<file path="config.mk">
export PLATFORM = asap7
export DESIGN_NAME = ixayoi_axi_rom_responder
export DESIGN_NICKNAME = d
export VERILOG_FILES = /design/src/rtl/ixayoi_axi_pkg.sv /design/src/rtl/ixayoi_sync_fifo.sv /design/src/rtl/ixayoi_axi_rom_responder.sv
export SDC_FILE = /design/constraint.sdc
export NUM_CORES = 1
export LEC_CHECK = 0
export BUFFER_PORTS_ARGS = -buffer_cell BUFx2_ASAP7_75t_R
export CORE_ASPECT_RATIO = 1.1
export CORE_UTILIZATION = 50
export CORNER = BC
export DETAILED_ROUTE_END_ITERATION = 7
export HOLD_SLACK_MARGIN = 15.0
export PLACE_DENSITY = 0.83
export SLEW_MARGIN = 40
export SYNTH_ARGS = -nofsm -noshare
export SYNTH_HDL_FRONTEND = slang
export SYNTH_HIERARCHICAL = 1
export SYNTH_MINIMUM_KEEP_SIZE = 0
export SYNTH_SLANG_ARGS = --single-unit
export TNS_END_PERCENT = 30
</file>
<file path="constraint.sdc">
# times in ps, capacitances in fF
create_clock -name clk -period 270 [get_ports clk]
set_clock_uncertainty 5 [all_clocks]
set_input_delay 27 -clock clk [delete_from_list [all_inputs] [get_ports clk]]
set_output_delay 27 -clock clk [all_outputs]
set_load 5 [all_outputs]
</file>
<file path="src/rtl/ixayoi_axi_pkg.sv">
// Shared AXI encodings and storage entry types for the instruction-fetch ROM responder.
package ixayoi_axi_pkg;

  localparam logic [1:0] AXI_RESP_OKAY   = 2'b00;
  localparam logic [1:0] AXI_RESP_SLVERR = 2'b10;
  localparam logic [1:0] AXI_RESP_DECERR = 2'b11;

  localparam logic [1:0] AXI_BURST_FIXED = 2'b00;
  localparam logic [1:0] AXI_BURST_INCR  = 2'b01;

  typedef struct packed {
    logic [31:0] addr;
    logic [7:0]  len;
    logic [1:0]  burst;
  } ar_req_t;

  typedef struct packed {
    logic [31:0] data;
    logic [1:0]  resp;
    logic        last;
  } rbuf_entry_t;

  typedef enum logic {ST_IDLE, ST_BURST} eng_state_t;

endpackage

</file>
<file path="src/rtl/ixayoi_sync_fifo.sv">
// Small synchronous FIFO, power-of-two depth, head visible on rdata.
module ixayoi_sync_fifo #(
  parameter int WIDTH = 8,
  parameter int DEPTH = 2
) (
  input  logic                    clk,
  input  logic                    resetn,
  input  logic                    push,
  input  logic [WIDTH-1:0]        wdata,
  input  logic                    pop,
  output logic [WIDTH-1:0]        rdata,
  output logic [$clog2(DEPTH):0]  count
);
  localparam int AW = $clog2(DEPTH);
  localparam int CW = AW + 1;

  logic [DEPTH-1:0][WIDTH-1:0] mem;
  logic [AW-1:0]               wptr, rptr;
  logic                        full, empty, do_push, do_pop;

  assign full    = (count == CW'(DEPTH));
  assign empty   = (count == '0);
  assign do_pop  = pop && !empty;
  // a pop frees the slot, so push-while-full is legal in the same cycle
  assign do_push = push && (!full || do_pop);
  assign rdata   = mem[rptr];

  always_ff @(posedge clk or negedge resetn) begin
    if (!resetn) begin
      mem   <= '0;
      wptr  <= '0;
      rptr  <= '0;
      count <= '0;
    end else begin
      if (do_push) begin
        mem[wptr] <= wdata;
        wptr      <= wptr + 1'b1;
      end
      if (do_pop) rptr <= rptr + 1'b1;
      count <= count + CW'(do_push) - CW'(do_pop);
    end
  end

endmodule

</file>
<file path="src/rtl/ixayoi_axi_rom_responder.sv">
// AXI4 read-only burst responder: AR queue -> burst engine -> 1-cycle BRAM -> 2-entry R buffer.
module ixayoi_axi_rom_responder
  import ixayoi_axi_pkg::*;
#(
  parameter logic [31:0] BASE_ADDR      = 32'h0000_0000,
  parameter int          MEM_WORDS_LOG2 = 14,
  parameter int          AR_DEPTH       = 4
) (
  input  logic                      clk,
  input  logic                      resetn,
  input  logic [31:0]               si_axi_araddr,
  input  logic [7:0]                si_axi_arlen,
  input  logic [1:0]                si_axi_arburst,
  input  logic                      si_axi_arvalid,
  output logic                      si_axi_arready,
  output logic [31:0]               si_axi_rdata,
  output logic [1:0]                si_axi_rresp,
  output logic                      si_axi_rlast,
  output logic                      si_axi_rvalid,
  input  logic                      si_axi_rready,
  output logic                      mem_en,
  output logic [MEM_WORDS_LOG2-1:0] mem_addr,
  input  logic [31:0]               mem_rdata
);
  localparam int          MW        = MEM_WORDS_LOG2;
  localparam int          AQ_CW     = $clog2(AR_DEPTH) + 1;
  localparam logic [32:0] MEM_BYTES = 33'd4 << MW;

  ar_req_t          ar_in, ar_head;
  logic [AQ_CW-1:0] aq_count;
  logic             aq_push, aq_pop, aq_empty, rst_done;

  eng_state_t       state, state_nxt;
  logic [MW-1:0]    word;
  logic [8:0]       beats;
  logic [1:0]       burst;
  logic             oor, issue;
  logic [31:0]      head_off;
  logic [1:0]       beat_resp;

  logic             rd_vld, rd_last;
  logic [1:0]       rd_resp;
  rbuf_entry_t      rb_in, rb_head;
  logic [1:0]       rb_count;
  logic             rb_pop;
  logic [2:0]       occ;

  // arready stays low until the first edge after reset release
  always_ff @(posedge clk or negedge resetn) begin
    if (!resetn) rst_done <= 1'b0;
    else         rst_done <= 1'b1;
  end

  assign ar_in          = '{addr: si_axi_araddr, len: si_axi_arlen, burst: si_axi_arburst};
  assign si_axi_arready = rst_done && (aq_count != AQ_CW'(AR_DEPTH));
  assign aq_push        = si_axi_arvalid && si_axi_arready;
  assign aq_empty       = (aq_count == '0);

  ixayoi_sync_fifo #(.WIDTH($bits(ar_req_t)), .DEPTH(AR_DEPTH)) u_ar_q (
    .clk    (clk),
    .resetn (resetn),
    .push   (aq_push),
    .wdata  (ar_in),
    .pop    (aq_pop),
    .rdata  (ar_head),
    .count  (aq_count)
  );

  assign head_off  = ar_head.addr - BASE_ADDR;
  // buffered + in-flight beats may not exceed the 2-entry R buffer; a same-cycle pop frees one
  assign occ       = 3'(rb_count) + 3'(rd_vld) - 3'(rb_pop);
  assign beat_resp = burst[1] ? AXI_RESP_SLVERR : (oor ? AXI_RESP_DECERR : AXI_RESP_OKAY);

  always_comb begin
    state_nxt = state;
    aq_pop    = 1'b0;
    issue     = 1'b0;
    case (state)
      ST_IDLE: if (!aq_empty) begin
        aq_pop    = 1'b1;
        state_nxt = ST_BURST;
      end
      ST_BURST: if (occ < 3'd2) begin
        issue = 1'b1;
        if (beats == 9'd1) state_nxt = ST_IDLE;
      end
      default: state_nxt = ST_IDLE;
    endcase
  end

  always_ff @(posedge clk or negedge resetn) begin
    if (!resetn) begin
      state   <= ST_IDLE;
      word    <= '0;
      beats   <= '0;
      burst   <= '0;
      oor     <= 1'b0;
      rd_vld  <= 1'b0;
      rd_resp <= '0;
      rd_last <= 1'b0;
    end else begin
      state   <= state_nxt;
      rd_vld  <= issue;
      rd_resp <= beat_resp;
      rd_last <= (beats == 9'd1);
      if (aq_pop) begin
        word  <= MW'(head_off >> 2);
        beats <= {1'b0, ar_head.len} + 9'd1;
        burst <= ar_head.burst;
        oor   <= ({1'b0, head_off} >= MEM_BYTES);
      end else if (issue) begin
        beats <= beats - 9'd1;
        if (burst == AXI_BURST_INCR) begin
          word <= word + 1'b1;
          // stepping off the top word poisons the rest of the burst
          if (&word) oor <= 1'b1;
        end
      end
    end
  end

  assign mem_en   = issue && (beat_resp == AXI_RESP_OKAY);
  assign mem_addr = word;

  assign rb_in  = '{data: (rd_resp == AXI_RESP_OKAY) ? mem_rdata : 32'h0,
                    resp: rd_resp, last: rd_last};
  assign rb_pop = si_axi_rvalid && si_axi_rready;

  ixayoi_sync_fifo #(.WIDTH($bits(rbuf_entry_t)), .DEPTH(2)) u_r_buf (
    .clk    (clk),
    .resetn (resetn),
    .push   (rd_vld),
    .wdata  (rb_in),
    .pop    (rb_pop),
    .rdata  (rb_head),
    .count  (rb_count)
  );

  assign si_axi_rvalid = (rb_count != 2'd0);
  assign si_axi_rdata  = rb_head.data;
  assign si_axi_rresp  = rb_head.resp;
  assign si_axi_rlast  = rb_head.last;

endmodule
</file>
==> results by stage, run 1 <==
Status:
- The run finished, with violations left.
- The checks that failed: negative setup slack.

STA:
- Setup violations remaining at the end of the flow were counted as 12.
- The final critical path takes up 102% of the cycle.
- The number of hold violations in the final report came to 0.
- After layout, the minimum clock period comes to between 200 and 300 ps.
- Setup repair after global routing could not meet its margin everywhere.
- Headroom to the max-slew limit came out at between 40% and 50%.
- Across all setup checks in the final design, the least slack found is -4.97 ps.
- The final number of max-transition violations is 0.
- Adding up every negative setup slack in the final design gives -31.1 ps.
- The transition at the pin with the smallest max-transition slack is 163 ps.
- The achievable frequency is 3640 MHz.

Routing:
- In the routed design, unresolved DRC markers number 0.
- Dividing the detail-routed wire length by the instance count gives about 2.0 um.
- The antenna violation net count after detailed routing is 0.
- The DRC marker count from the first detailed-route iteration is approximately 370.
- The number of iterations in the first detailed-routing pass is 4.
- The total number of vias is 16300.
- Wires add up to approximately 4600 um.
- Using the TritonRoute via totals, the vias-per-cell ratio works out to between 6 and 7.

Worst setup path:
- The worst register-to-register path ends at oor.
- The worst setup path is launched from a register.
- The slowest cell on the critical path is DFFASRHQNx1_ASAP7_75t_R.
- The required time of the critical path is approximately 240 ps.
- The depth of the most critical reg-to-reg path is 8.
- The delay of the slowest cell on the worst path is around 52 ps.
- The critical path capture point type is an output port.
- The largest fanout on the critical path is 70.
- Traced cell by cell, the critical path runs through BUFx24 > NAND2x1 > OA21x2 > BUFx2.
- The path type of the worst setup path is register to output port.
- Data on the critical path arrives at its endpoint at between 200 and 250 ps.
- The launching point of the worst reg2reg path is u_ar_q/rptr[0].
- The register-to-register setup slack is around 2 ps.

Layout:
- Cells with a size suffix above 1 make up between 30% and 40% of the layout.
- The area growth from synthesis to layout is 23.3%.
- The final layout contains ~2300 nets.
- Registers take ~100 sq um.
- The repair_antennas step left the layout with diodes totalling 0.
- The fraction of the core area covered by cells at the end of the flow is between 60% and 70%.
- The number of fill cells in the layout is 1897.
- The area of combinational cells with multiple inputs is roughly 94 sq um.

Floorplan:
- The die covers 517 sq um.
- For this configuration, the core starts out at a cell density of roughly 50%.
- The number of placement rows is 80.
- Measured along the x axis, the die boundary spans 21.8 um.
- The placeable core region is 426 sq um.
- During I/O placement, the number of pins put on the boundary was 130.
- Measured along the y axis, the die boundary spans ~24 um.

Global route:
- The number of global-route vias before repair is roughly 15000.
- In the global route stage, overall resource usage came out at 10.6%.
- After global routing the overflow that remains totals 0.
- The first-pass GRT wire length is 7440 um.
- Entering global routing, the biggest net connects just over 70 pins.

Clock tree:
- The clock root buffer is BUFx8_ASAP7_75t_R.
- Clock latency on the worst-skew pair, taken at its later pin, is around 64 ps.
- The post-CTS clock slew at the launch and capture registers of the worst setup and hold paths is between 15 and 20 ps.
- The maximum level of the CTS H-tree is 1.
- The tree built by TritonCTS fans out to between 200 and 300 sinks.
- The TritonCTS clock tree is built.
- The total clock buffers created by CTS is 15.
- Counting along the longest clock path gives a buffer depth of 3.

Power and ir drop:
- Power spread over the standard cell area amounts to between 30000 and 40000 mW/mm^2.
- Combinational logic burns 49.5% of the power.
- Overall power consumption after layout is estimated at ~8.1 mW.
- Net switching is 37.0% of the power.
- Per report_power, the sequential group accounts for 37.4% of the total.
- The design internal power is 5.12 mW.
- The clock network fraction of total power is between 10% and 20%.
- The worst-case IR drop observed on VDD is 0.0107 V.
- The leakage power is ~130 nW.
- The total net switching power is approximately 3.0 mW.

Min path:
- The path with the worst hold slack has its endpoint at u_r_buf/mem[45].
- The tightest min-delay check is of the primary input to register type.
- The number of cells on the worst hold path is 6.
- The critical hold path startpoint is mem_rdata[7].

Logic synthesis:
- The area of the mapped netlist is approximately 220 sq um.
- The Yosys step of the flow raised 34 warnings.
- The post-synthesis cell count is approximately 1500.
- The average instance in the mapped netlist occupies ~0.14 sq um.

Placed design:
- At the end of routability-driven placement, the weighted congestion stood at approximately 0.55.
- Buffers placed on the I/O ports in this run total ~130.
- The post-DP HPWL is ~2800 um.

Job:
- The number of violations of the max-capacitance limit is 0.
## power groups by stage
stage          clock network, mW  logic [mW]  registers [mW]
5_1_grt                     1.11        4.18            3.07
2_1_floorplan                  0        3.28            3.01
3_5_place_dp                   0        3.72            3.06
6_report                    1.06        4.02            3.04
4_1_cts                     1.06        3.96            3.02
3_3_place_gp                   0        3.67            3.04
## per-stage QoR
| stage | cells | setup WS, ps | area (sq um) | hold slack, ps |
|---|---|---|---|---|
| finish | 2348 | -4.97 | 265 | 16.7 |
| global route | 2348 | -10.0 | 265 | 14.3 |
| CTS | 2341 | 5.52 | 264 | 15.1 |
| detailed placement | 2010 | 10.5 | 236 | 29.5 |
| global placement | 2010 | 12.3 | 236 | 29.5 |
| floorplan | 1780 | -17.9 | 227 | 5.10 |
## worst max-delay path, delay by kind of cell (launching register included)
family          cells  cell delay [ps]
compound gates      1               19
buf+inv             2               49
flops               1               52
simple gates        1               22
## metal layers
metal	global-route usage [%]	vias to the layer above	wire length (um)
M3	23.4	1248	2420
M2	24.7	8918	1550
M1	-	6075	-
M6	0	0	0
M4	1.83	67	550
M5	1.43	0	70
M7	0	-	0
## timing repair
item,in CTS,in global routing
resized for setup,0,18
setup buffers,0,3
setup endpoints to repair,0,37
hold buffers,307,3
endpoints found under the hold margin,332,4
## cell usage in the layout (no fill, tap or decap), types with 3 or more instances in the layout
cell,count
AO32x1_ASAP7_75t_R,8
AND4x1_ASAP7_75t_R,7
BUFx6f_ASAP7_75t_R,17
XOR2x2_ASAP7_75t_R,8
BUFx16f_ASAP7_75t_R,13
OA21x2_ASAP7_75t_R,86
OR2x2_ASAP7_75t_R,6
BUFx3_ASAP7_75t_R,36
OAI21x1_ASAP7_75t_R,4
BUFx8_ASAP7_75t_R,5
OR3x1_ASAP7_75t_R,7
NOR2x1_ASAP7_75t_R,126
DFFASRHQNx1_ASAP7_75t_R,273
AND3x1_ASAP7_75t_R,81
NAND2x2_ASAP7_75t_R,3
AOI21x1_ASAP7_75t_R,52
INVx1_ASAP7_75t_R,154
NAND2x1_ASAP7_75t_R,116
OR4x1_ASAP7_75t_R,12
AO21x1_ASAP7_75t_R,216
OA211x2_ASAP7_75t_R,49
AO21x2_ASAP7_75t_R,86
AND2x2_ASAP7_75t_R,49
XNOR2x2_ASAP7_75t_R,7
INVx2_ASAP7_75t_R,4
BUFx2_ASAP7_75t_R,440
NOR2x2_ASAP7_75t_R,5
TIEHIx1_ASAP7_75t_R,274
AO22x1_ASAP7_75t_R,9
BUFx4f_ASAP7_75t_R,3
## how the worst max path moves through the flow
| stage | start | to | cells after the start |
|---|---|---|---|
| floorplan | u_ar_q/count[1] | u_ar_q/mem[74] | 12 |
| global route | u_r_buf/rptr | si_axi_rdata[4] | 4 |
| detailed placement | u_ar_q/rptr[0] | oor | 8 |
| CTS | u_ar_q/rptr[0] | oor | 8 |
| finish | u_r_buf/rptr | si_axi_rdata[8] | 4 |
| global placement | u_ar_q/rptr[0] | beats[7] | 10 |
## layout make-up
class                   count  area share [%]
clock buffers              22            2.00
clock inverters             2          0.0605
inverters                 159            2.66
multi-input cells         962            35.3
flip-flops and latches    273            39.0
well taps                 160            1.76
tie cells                 274            4.52
repair buffers            496            14.6
## sequential cells by signal (all words and copies together) (netlist names)
| register | count |
|---|---|
| burst | 2 |
| mem_addr | 14 |
| state | 1 |
| u_ar_q/mem | 160 |
| u_ar_q/wptr | 2 |
| u_r_buf/wptr | 1 |
| u_ar_q/rptr | 2 |
| beats | 9 |
| u_ar_q/count | 3 |
| rd_vld | 1 |
| rst_done | 1 |
| u_r_buf/rptr | 1 |
| u_r_buf/count | 2 |
| rd_resp | 2 |
| oor | 1 |
| rd_last | 1 |
| u_r_buf/mem | 70 |
No activity file was read; power rests on OpenSTA's default activity.
==> run 2, diff against run 1 <==
--- a/config.mk
+++ b/config.mk
@@ -5,13 +5,13 @@
 export SDC_FILE = /design/constraint.sdc
 export NUM_CORES = 1
 export LEC_CHECK = 0
-export BUFFER_PORTS_ARGS = -buffer_cell BUFx2_ASAP7_75t_R
 export CORE_ASPECT_RATIO = 1.1
 export CORE_UTILIZATION = 50
 export CORNER = BC
 export DETAILED_ROUTE_END_ITERATION = 7
+export DONT_BUFFER_PORTS = 1
 export HOLD_SLACK_MARGIN = 15.0
-export PLACE_DENSITY = 0.83
+export PLACE_DENSITY = 0.8
 export SLEW_MARGIN = 40
 export SYNTH_ARGS = -nofsm -noshare
 export SYNTH_HDL_FRONTEND = slang
==> results by stage, run 2 (synthesized netlist as in run 1, its figures left out) <==
Worst setup path:
- The largest fanout on the critical path was 32 (-54%).
- The signal arrival time at the worst endpoint is 311 ps (+68 ps).
- The launching element of the worst setup path is u_ar_q/count[0].
- The reg-to-reg endpoint is mem_addr[7].
- The combined buffer and inverter count along the critical path came to 4 (+2).
- STA classifies the critical path endpoint as a register.
- Among cell families on the critical path, the largest total delay comes from buffers and inverters.
- The delay of the slowest cell on the worst path is 52 ps (about the same).
- The startpoint type of the worst setup path is a register.
- The slowest cell on the critical path is DFFASRHQNx1_ASAP7_75t_R.
- The launching point of the worst reg2reg path is u_ar_q/count[0].
- The depth of the most critical reg-to-reg path is 9 (+1).
- The required time of the critical path is 315 ps (+77 ps).
- The register-to-register setup slack was 4 ps (+2 ps).
- Traced cell by cell, the critical path runs through INVx2 > OR3x2 > NAND2x1 > INVx2 > BUFx3 > AOI221x1 > BUFx3 > OA21x2 > AO21x2.
- Following the worst setup path forward leads to its endpoint at mem_addr[7].
- The critical path depth was 9 (+5).
- The path type of the worst setup path is register to register.

STA:
- The worst-case hold slack came to 15.9 ps (-0.786 ps).
- The achievable frequency is 3760 MHz (+3.3%).
- The number of hold violations in the final report came to 0 (unchanged).
- Setup repair after global routing could not meet its margin everywhere.
- The final setup violation count was 0 (-12).
- The worst slew margin relative to its limit is 18.8% (-30 points).
- The final number of max-transition violations is 0 (unchanged).
- The transition at the pin with the smallest max-transition slack is 260 ps (+96.4 ps).
- The least setup slack across all paths after layout is 3.81 ps (+8.78 ps).
- The clock period minus final worst setup slack is 266 ps (-8.78 ps).
- The post-route fraction of the period consumed by the critical path is 98.6% (-3.3 points).

Layout:
- The net count of the finished layout is 2223 (-1.6%).
- The area added between synthesis and finish is 22.8%.
- The number of fill cells in the layout is 1883 (-0.74%).
- The area of combinational cells with multiple inputs is 93.4 sq um (-0.42%).
- The sequential standard cell area was 103 sq um (unchanged).
- The final antenna diode count is 0 (unchanged).
- The layout cell share with drive strength beyond 1 is 36.9% (-1.3 points).
- In the layout the commonest cells are 403 x BUFx2_ASAP7_75t_R, 274 x TIEHIx1_ASAP7_75t_R, 273 x DFFASRHQNx1_ASAP7_75t_R.
- The register with the most flip-flops is u_ar_q/mem.
- The number of flip-flops under the largest register name is 160 (unchanged).
- The most common cell after layout, fill and taps aside is BUFx2_ASAP7_75t_R.

Power and ir drop:
- The maximum ir drop on the vdd rail came to 0.0120 V (+12%).
- The overall power consumption is 8.17 mW (+0.61%).
- The power density relative to cell area came to 30900 mW/mm^2 (+1.1%).
- The leakage power came to 133 nW (-0.56%).

Placed design:
- The placer's final routability congestion estimate was 0.538 (-2.2%).
- The count of input and output buffers came to 0 (-100%).
- The post-DP HPWL came to 2710 um (-3.2%).
- The worst-case setup slack after placement is 5.33 ps (-5.12 ps).

Floorplan:
- The height of the die was 23.8 um (unchanged).
- The effective utilization at floorplan is 50.5% (unchanged).
- The boundary pin count is 130 (unchanged).
- The chip width was 21.8 um (unchanged).
- The die area is 517 sq um (unchanged).
- The number of placement rows is 80 (unchanged).
- The placeable core region is 426 sq um (unchanged).

Global route:
- The total global-route track usage is 10.4% (-0.17 points).
- The global-route congestion overflow total came to 0 (unchanged).
- The first-pass GRT wire length is 7290 um (-2.0%).
- The largest net degree at the start of global routing is 153 (+120%).
- The number of global-route vias before repair is 14700 (-3.0%).

Routing:
- The number of iterations in the first detailed-routing pass was 4 (unchanged).
- The antenna violation net count after detailed routing is 0 (unchanged).
- The ratio of routed vias to standard cells was 6.93 (-0.17%).
- The wire length the detailed router placed on M2 was 1600 um (+2.8%).
- The DRC marker count from the first detailed-route iteration is 351 (-4.4%).
- The total number of vias is 16000 (-1.7%).
- The wire length reported by the detailed router came to 4580 um (-0.39%).
- The post-route DRC violation count is 0 (unchanged).
- The total M3 wirelength after detailed routing came to 2410 um (-0.12%).
- The wire length per cell is 1.98 um (+1.1%).
- The M4 wire length is 501 um (-8.9%).

Clock tree:
- The total clock buffers created by CTS is 16 (+1).
- The number of buffers between clock root and the deepest sink is 3 (unchanged).
- The post-CTS clock slew at the launch and capture registers of the worst setup and hold paths was 14 ps (-3 ps).
- The maximum level of the CTS H-tree is 1 (unchanged).
- The clock sink count is 273 (unchanged).
- The clock insertion delay at the later pin of the skew report is 65 ps (+2 ps).
- TritonCTS built the clock tree.
- The clock root buffer is BUFx8_ASAP7_75t_R.

Job:
- The number of violations of the max-capacitance limit came to 0 (unchanged).

Status:
- The run finished with clean final reports.

Min path:
- The type of the tightest min-delay check is primary input to register.
==> run 2: metrics by stage <==
step	setup TNS, ps	cell area, sq um	instances	utilization [%]
6_report	0	264	2313	62.0
5_1_grt	-31.8	264	2313	62.0
3_3_place_gp	0	226	1878	53.0
3_5_place_dp	0	227	1880	53.2
2_1_floorplan	-2227	227	1780	-
4_1_cts	0	261	2294	61.4
==> run 2: final cells by class <==
type,instances,share of cell area (%)
repair buffers,458,14.0
flip-flops and latches,273,39.2
inverters,159,2.67
well taps,160,1.77
multi-input cells,962,35.4
clock buffers,24,2.27
clock inverters,3,0.215
tie cells,274,4.54
==> run 2: worst min path at each step <==
stage / cells after the start / slack (ps) / startpoint / to
after floorplan: 0 / 5 / resetn / beats[0]
after global placement: 1 / 25 / si_axi_araddr[5] / u_ar_q/mem[141]
after detailed placement: 1 / 25 / si_axi_araddr[23] / u_ar_q/mem[159]
after CTS: 3 / -22 / mem_rdata[31] / u_r_buf/mem[69]
after global routing: 6 / 15 / si_axi_araddr[19] / u_ar_q/mem[155]
final: 4 / 16 / si_axi_rready / u_r_buf/count[1]
==> run 2: power breakdown <==
part	leakage (nW)	switching [mW]	internal, mW
logic	95.1	1.95	2.03
registers	31.5	0.515	2.51
clock network	6.19	0.548	0.623
total	133	3.01	5.15
==> run 2: repair_timing <==
| item | 4_1_cts | 5_1_grt |
|---|---|---|
| setup endpoints to repair | 1 | 43 |
| hold buffers | 384 | 17 |
| cloned | 0 | 0 |
| setup buffers | 3 | 0 |
| endpoints found under the hold margin | 357 | 30 |
==> run 2: worst reg2reg max path, stage delays in order, from the launching register on <==
cell and delay [ps]:
DFFASRHQNx1_ASAP7_75t_R 52, INVx2_ASAP7_75t_R 11, OR3x2_ASAP7_75t_R 27, NAND2x1_ASAP7_75t_R 14
INVx2_ASAP7_75t_R 14, BUFx3_ASAP7_75t_R 34, AOI221x1_ASAP7_75t_R 28, BUFx3_ASAP7_75t_R 28
OA21x2_ASAP7_75t_R 29, AO21x2_ASAP7_75t_R 12
==> run 2: routing by layer <==
metal | vias up | share of wire (%) | track usage [%]
M1 | 6002 | - | -
M2 | 8862 | 35 | 24.6
M3 | 1107 | 53 | 23.0
M4 | 67 | 11 | 1.71
M5 | 0 | 1.3 | 1.17
M6 | 0 | 0 | 0
M7 | - | 0 | 0
==> run 3, diff against run 2 <==
--- a/config.mk
+++ b/config.mk
@@ -15,7 +15,5 @@
 export SLEW_MARGIN = 40
 export SYNTH_ARGS = -nofsm -noshare
 export SYNTH_HDL_FRONTEND = slang
-export SYNTH_HIERARCHICAL = 1
-export SYNTH_MINIMUM_KEEP_SIZE = 0
 export SYNTH_SLANG_ARGS = --single-unit
 export TNS_END_PERCENT = 30
==> results by stage, run 3 <==
Logic synthesis:
- The leading register cell type out of synthesis is DFFASRHQNx1_ASAP7_75t_R.
- The flop and latch count out of synthesis is 273.
- The number of library cell types mapped by synthesis is 40.
- The compound-cell area share of the yosys netlist is 19.7%.
- The proportion of register bits with asynchronous set or reset after synthesis is 100%.
- The share of synthesized cell area in and, or, nand and nor gates is between 20% and 30%.
- DFFASRHQNx1_ASAP7_75t_R takes more of the synthesized area than any other cell.
- The portion of synthesized cell area occupied by the leading cell type is slightly above 50%.
- The yosys synthesis warning count was 1 (-97%).
- Among all cell types in the netlist, the one instantiated most often is DFFASRHQNx1_ASAP7_75t_R.
- The post-synthesis cell count came to 1365 (-9.5%).
- The commonest cells after synthesis are 273 x DFFASRHQNx1_ASAP7_75t_R, 215 x AO21x1_ASAP7_75t_R, 154 x NOR2x1_ASAP7_75t_R, 122 x NAND2x1_ASAP7_75t_R, 119 x INVx1_ASAP7_75t_R.
- In the post-synthesis netlist, the biggest area contributors are DFFASRHQNx1_ASAP7_75t_R 51%, AO21x1_ASAP7_75t_R 9.3%, NOR2x1_ASAP7_75t_R 6.7%, NAND2x1_ASAP7_75t_R 5.3%, OA21x2_ASAP7_75t_R 4.6%.
- The share of the Yosys chip area taken by registers is about half.
- The area of the mapped netlist is 202 sq um (-6.2%).
- The xor and xnor fraction of the mapped netlist area is 2.01%.
- The mean instance size in the synthesized netlist is 0.148 sq um (+3.7%).
- The adder-cell area share of the yosys netlist is 0%.
- By area, the combinational part of the netlist is dominated by simple AND/OR/NAND/NOR gates.

Layout:
- The number of flip-flops under the largest register name is 160 (unchanged).
- The area of combinational cells with multiple inputs came to 86.4 sq um (-7.5%).
- The number of fill cells in the layout was 1565 (-17%).
- Leaving out fill and tap cells, the most frequent cell in the layout is BUFx2_ASAP7_75t_R.
- The net count of the finished layout came to 2235 (+0.54%).
- In the layout the commonest cells are 554 x BUFx2_ASAP7_75t_R, 274 x TIEHIx1_ASAP7_75t_R, 273 x DFFASRHQNx1_ASAP7_75t_R.
- The register with the most flip-flops in the final layout is u_ar_q.mem.
- The final antenna diode count was 0 (unchanged).
- The sequential standard cell area is 103 sq um (unchanged).
- The fraction of the core area covered by cells at the end of the flow is 66.6% (+4.6 points).
- The area added between synthesis and finish is 31.3%.
- The layout cell share with drive strength beyond 1 is 40.6% (+3.7 points).

Floorplan:
- The boundary pin count is 130 (unchanged).
- The height of the die is 23.1 um (-2.9%).
- The number of placement rows is 77 (-3.8%).
- The die area is 488 sq um (-5.7%).
- The placeable core region was 397 sq um (-6.7%).
- The chip width is 21.1 um (-2.9%).
- The effective utilization at floorplan was 50.7% (+0.23 points).

STA:
- The number of hold violations in the final report came to 0 (unchanged).
- The worst slew margin relative to its limit is 38.1% (+19 points).
- The final setup violation count came to 7 (+7).
- Setup repair after global routing could not meet its margin everywhere.
- The worst-case hold slack was 17.7 ps (+1.72 ps).
- The achievable frequency is 3660 MHz (-2.6%).
- The final number of max-transition violations was 0 (unchanged).
- The post-route fraction of the period consumed by the critical path is 101% (+2.6 points).
- The transition at the pin with the smallest max-transition slack is 198 ps (-61.7 ps).
- The clock period minus final worst setup slack is 273 ps (+6.99 ps).
- The least setup slack across all paths after layout is -3.18 ps (-6.99 ps).

Worst setup path:
- The timing endpoint of the critical path is si_axi_rdata[22].
- The register-to-register setup slack is 25 ps (+22 ps).
- The launching point of the worst reg2reg path is u_ar_q.count[0].
- The delay of the slowest cell on the worst path was 52 ps (about the same).
- The largest fanout on the critical path is 64 (+100%).
- The required time of the critical path is 238 ps (-77 ps).
- The launching element of the worst setup path is u_r_buf.rptr.
- The slowest cell on the critical path is DFFASRHQNx1_ASAP7_75t_R.
- The signal on the critical path passes through BUFx24 > NAND2x2 > OA21x2.
- The worst setup path is launched from a register.
- The path type of the worst setup path is register to output port.
- The signal arrival time at the worst endpoint is 241 ps (-70 ps).
- The depth of the most critical reg-to-reg path is 7 (-2).
- The reg-to-reg endpoint is u_ar_q.mem[113].
- STA classifies the critical path endpoint as an output port.

Clock tree:
- The post-CTS clock slew at the launch and capture registers of the worst setup and hold paths is 13 ps (about the same).
- The clock insertion delay at the later pin of the skew report was 80 ps (+15 ps).
- The TritonCTS clock tree is built.
- The number of buffers between clock root and the deepest sink is 3 (unchanged).
- The total clock buffers created by CTS was 31 (+15).
- The maximum level of the CTS H-tree is 1 (unchanged).
- The clock sink count is 273 (unchanged).
- The cell sitting at the root of the clock tree is a BUFx4_ASAP7_75t_R.

Status:
- The checks that failed: negative setup slack.
- The run finished, with violations left.

Placed design:
- The count of input and output buffers came to 0 (unchanged).
- The post-DP HPWL is 2620 um (-3.0%).
- The placer's final routability congestion estimate is 0.551 (+2.5%).

Global route:
- The first-pass GRT wire length is 6960 um (-4.4%).
- The largest net degree at the start of global routing is 146 (-4.6%).
- The global-route congestion overflow total is 0 (unchanged).
- The number of global-route vias before repair is 13900 (-5.3%).
- The total global-route track usage is 10.6% (+0.19 points).

Power and ir drop:
- The power density relative to cell area was 27200 mW/mm^2 (-12%).
- The leakage power is 136 nW (+2.4%).
- The overall power consumption is 7.20 mW (-12%).
- The maximum ir drop on the vdd rail is 0.00973 V (-19%).

Routing:
- The DRC marker count from the first detailed-route iteration is 408 (+16%).
- The number of iterations in the first detailed-routing pass was 4 (unchanged).
- The ratio of routed vias to standard cells is 6.87 (-0.88%).
- The post-route DRC violation count was 0 (unchanged).
- The wire length reported by the detailed router is 4780 um (+4.6%).
- The antenna violation net count after detailed routing is 0 (unchanged).
- The total number of vias is 16000 (-0.019%).
- The wire length per cell was 2.05 um (+3.7%).

Min path:
- The worst hold path belongs to the class primary input to register.

Job:
- The number of violations of the max-capacitance limit is 0 (unchanged).
## run 3: how the worst min path moves through the flow
stage / start / endpoint / slack, ps / cells after the start
floorplan: resetn / beats[0] / 5 / 0
CTS: mem_rdata[4] / u_r_buf.mem[7] / -50 / 2
finish: si_axi_araddr[13] / u_ar_q.mem[107] / 18 / 7
global route: si_axi_araddr[13] / u_ar_q.mem[107] / 15 / 7
detailed placement: resetn / u_r_buf.mem[28] / 7 / 0
global placement: resetn / u_r_buf.mem[25] / 6 / 0
## run 3: logic make-up (layout without fill, tap and decap cells)
family / after synthesis / after routing
xor gates and xnor gates: 25 / 25
and+or+nand+nor: 456 / 456
DFF: 273 / 273
AOI/OAI and AO/OA: 392 / 392
buffers and inverters: 218 / 759
other: 1 / 274
## run 3: cell type report
| class | count | area share [%] |
|---|---|---|
| flip-flops and latches | 273 | 39.1 |
| clock inverters | 3 | 0.110 |
| multi-input cells | 873 | 32.6 |
| well taps | 154 | 1.70 |
| tie cells | 274 | 4.53 |
| repair buffers | 585 | 17.3 |
| inverters | 119 | 1.97 |
| clock buffers | 52 | 2.70 |
## run 3: per-layer routing
layer / share of wire [%] / GRT usage (%) / wire (um)
M2: 31 / 23.9 / 1460
M3: 54 / 23.8 / 2610
M4: 13 / 1.90 / 612
M5: 2.1 / 1.80 / 100
M6: 0 / 0 / 0
M7: 0 / 0 / 0
## run 3: through the flow
stage          TNS (ps)  instance area (sq um)  instances  setup slack (ps)
2_1_floorplan         0                    214       1638              50.1
3_3_place_gp          0                    216       1733              40.8
3_5_place_dp          0                    216       1734              38.7
4_1_cts               0                    250       2155              1.28
5_1_grt            -186                    265       2333             -12.5
6_report          -12.0                    265       2333             -3.18
## run 3: power breakdown
| group | switching, mW | internal, mW | leakage (nW) | total [mW] |
|---|---|---|---|---|
| clock | 0.543 | 0.652 | 6.07 | 1.19 |
| combinational | 1.81 | 1.63 | 99.3 | 3.44 |
| sequential | 0.425 | 2.13 | 30.6 | 2.56 |
## run 3: what timing repair did
item | 4_1_cts | 5_1_grt
endpoints found under the hold margin | 520 | 133
cloned | 0 | 0
hold buffers | 362 | 177
endpoints found under the setup margin | 28 | 18
pin swaps | 0 | 11
setup buffers | 4 | 0
## run 3: worst max-delay path: cells and delay by family (launching register included)
kind / cells / cell delay [ps]
flops: 1 / 52
buf+inv: 1 / 29
compound gates: 1 / 25
simple gates: 1 / 19
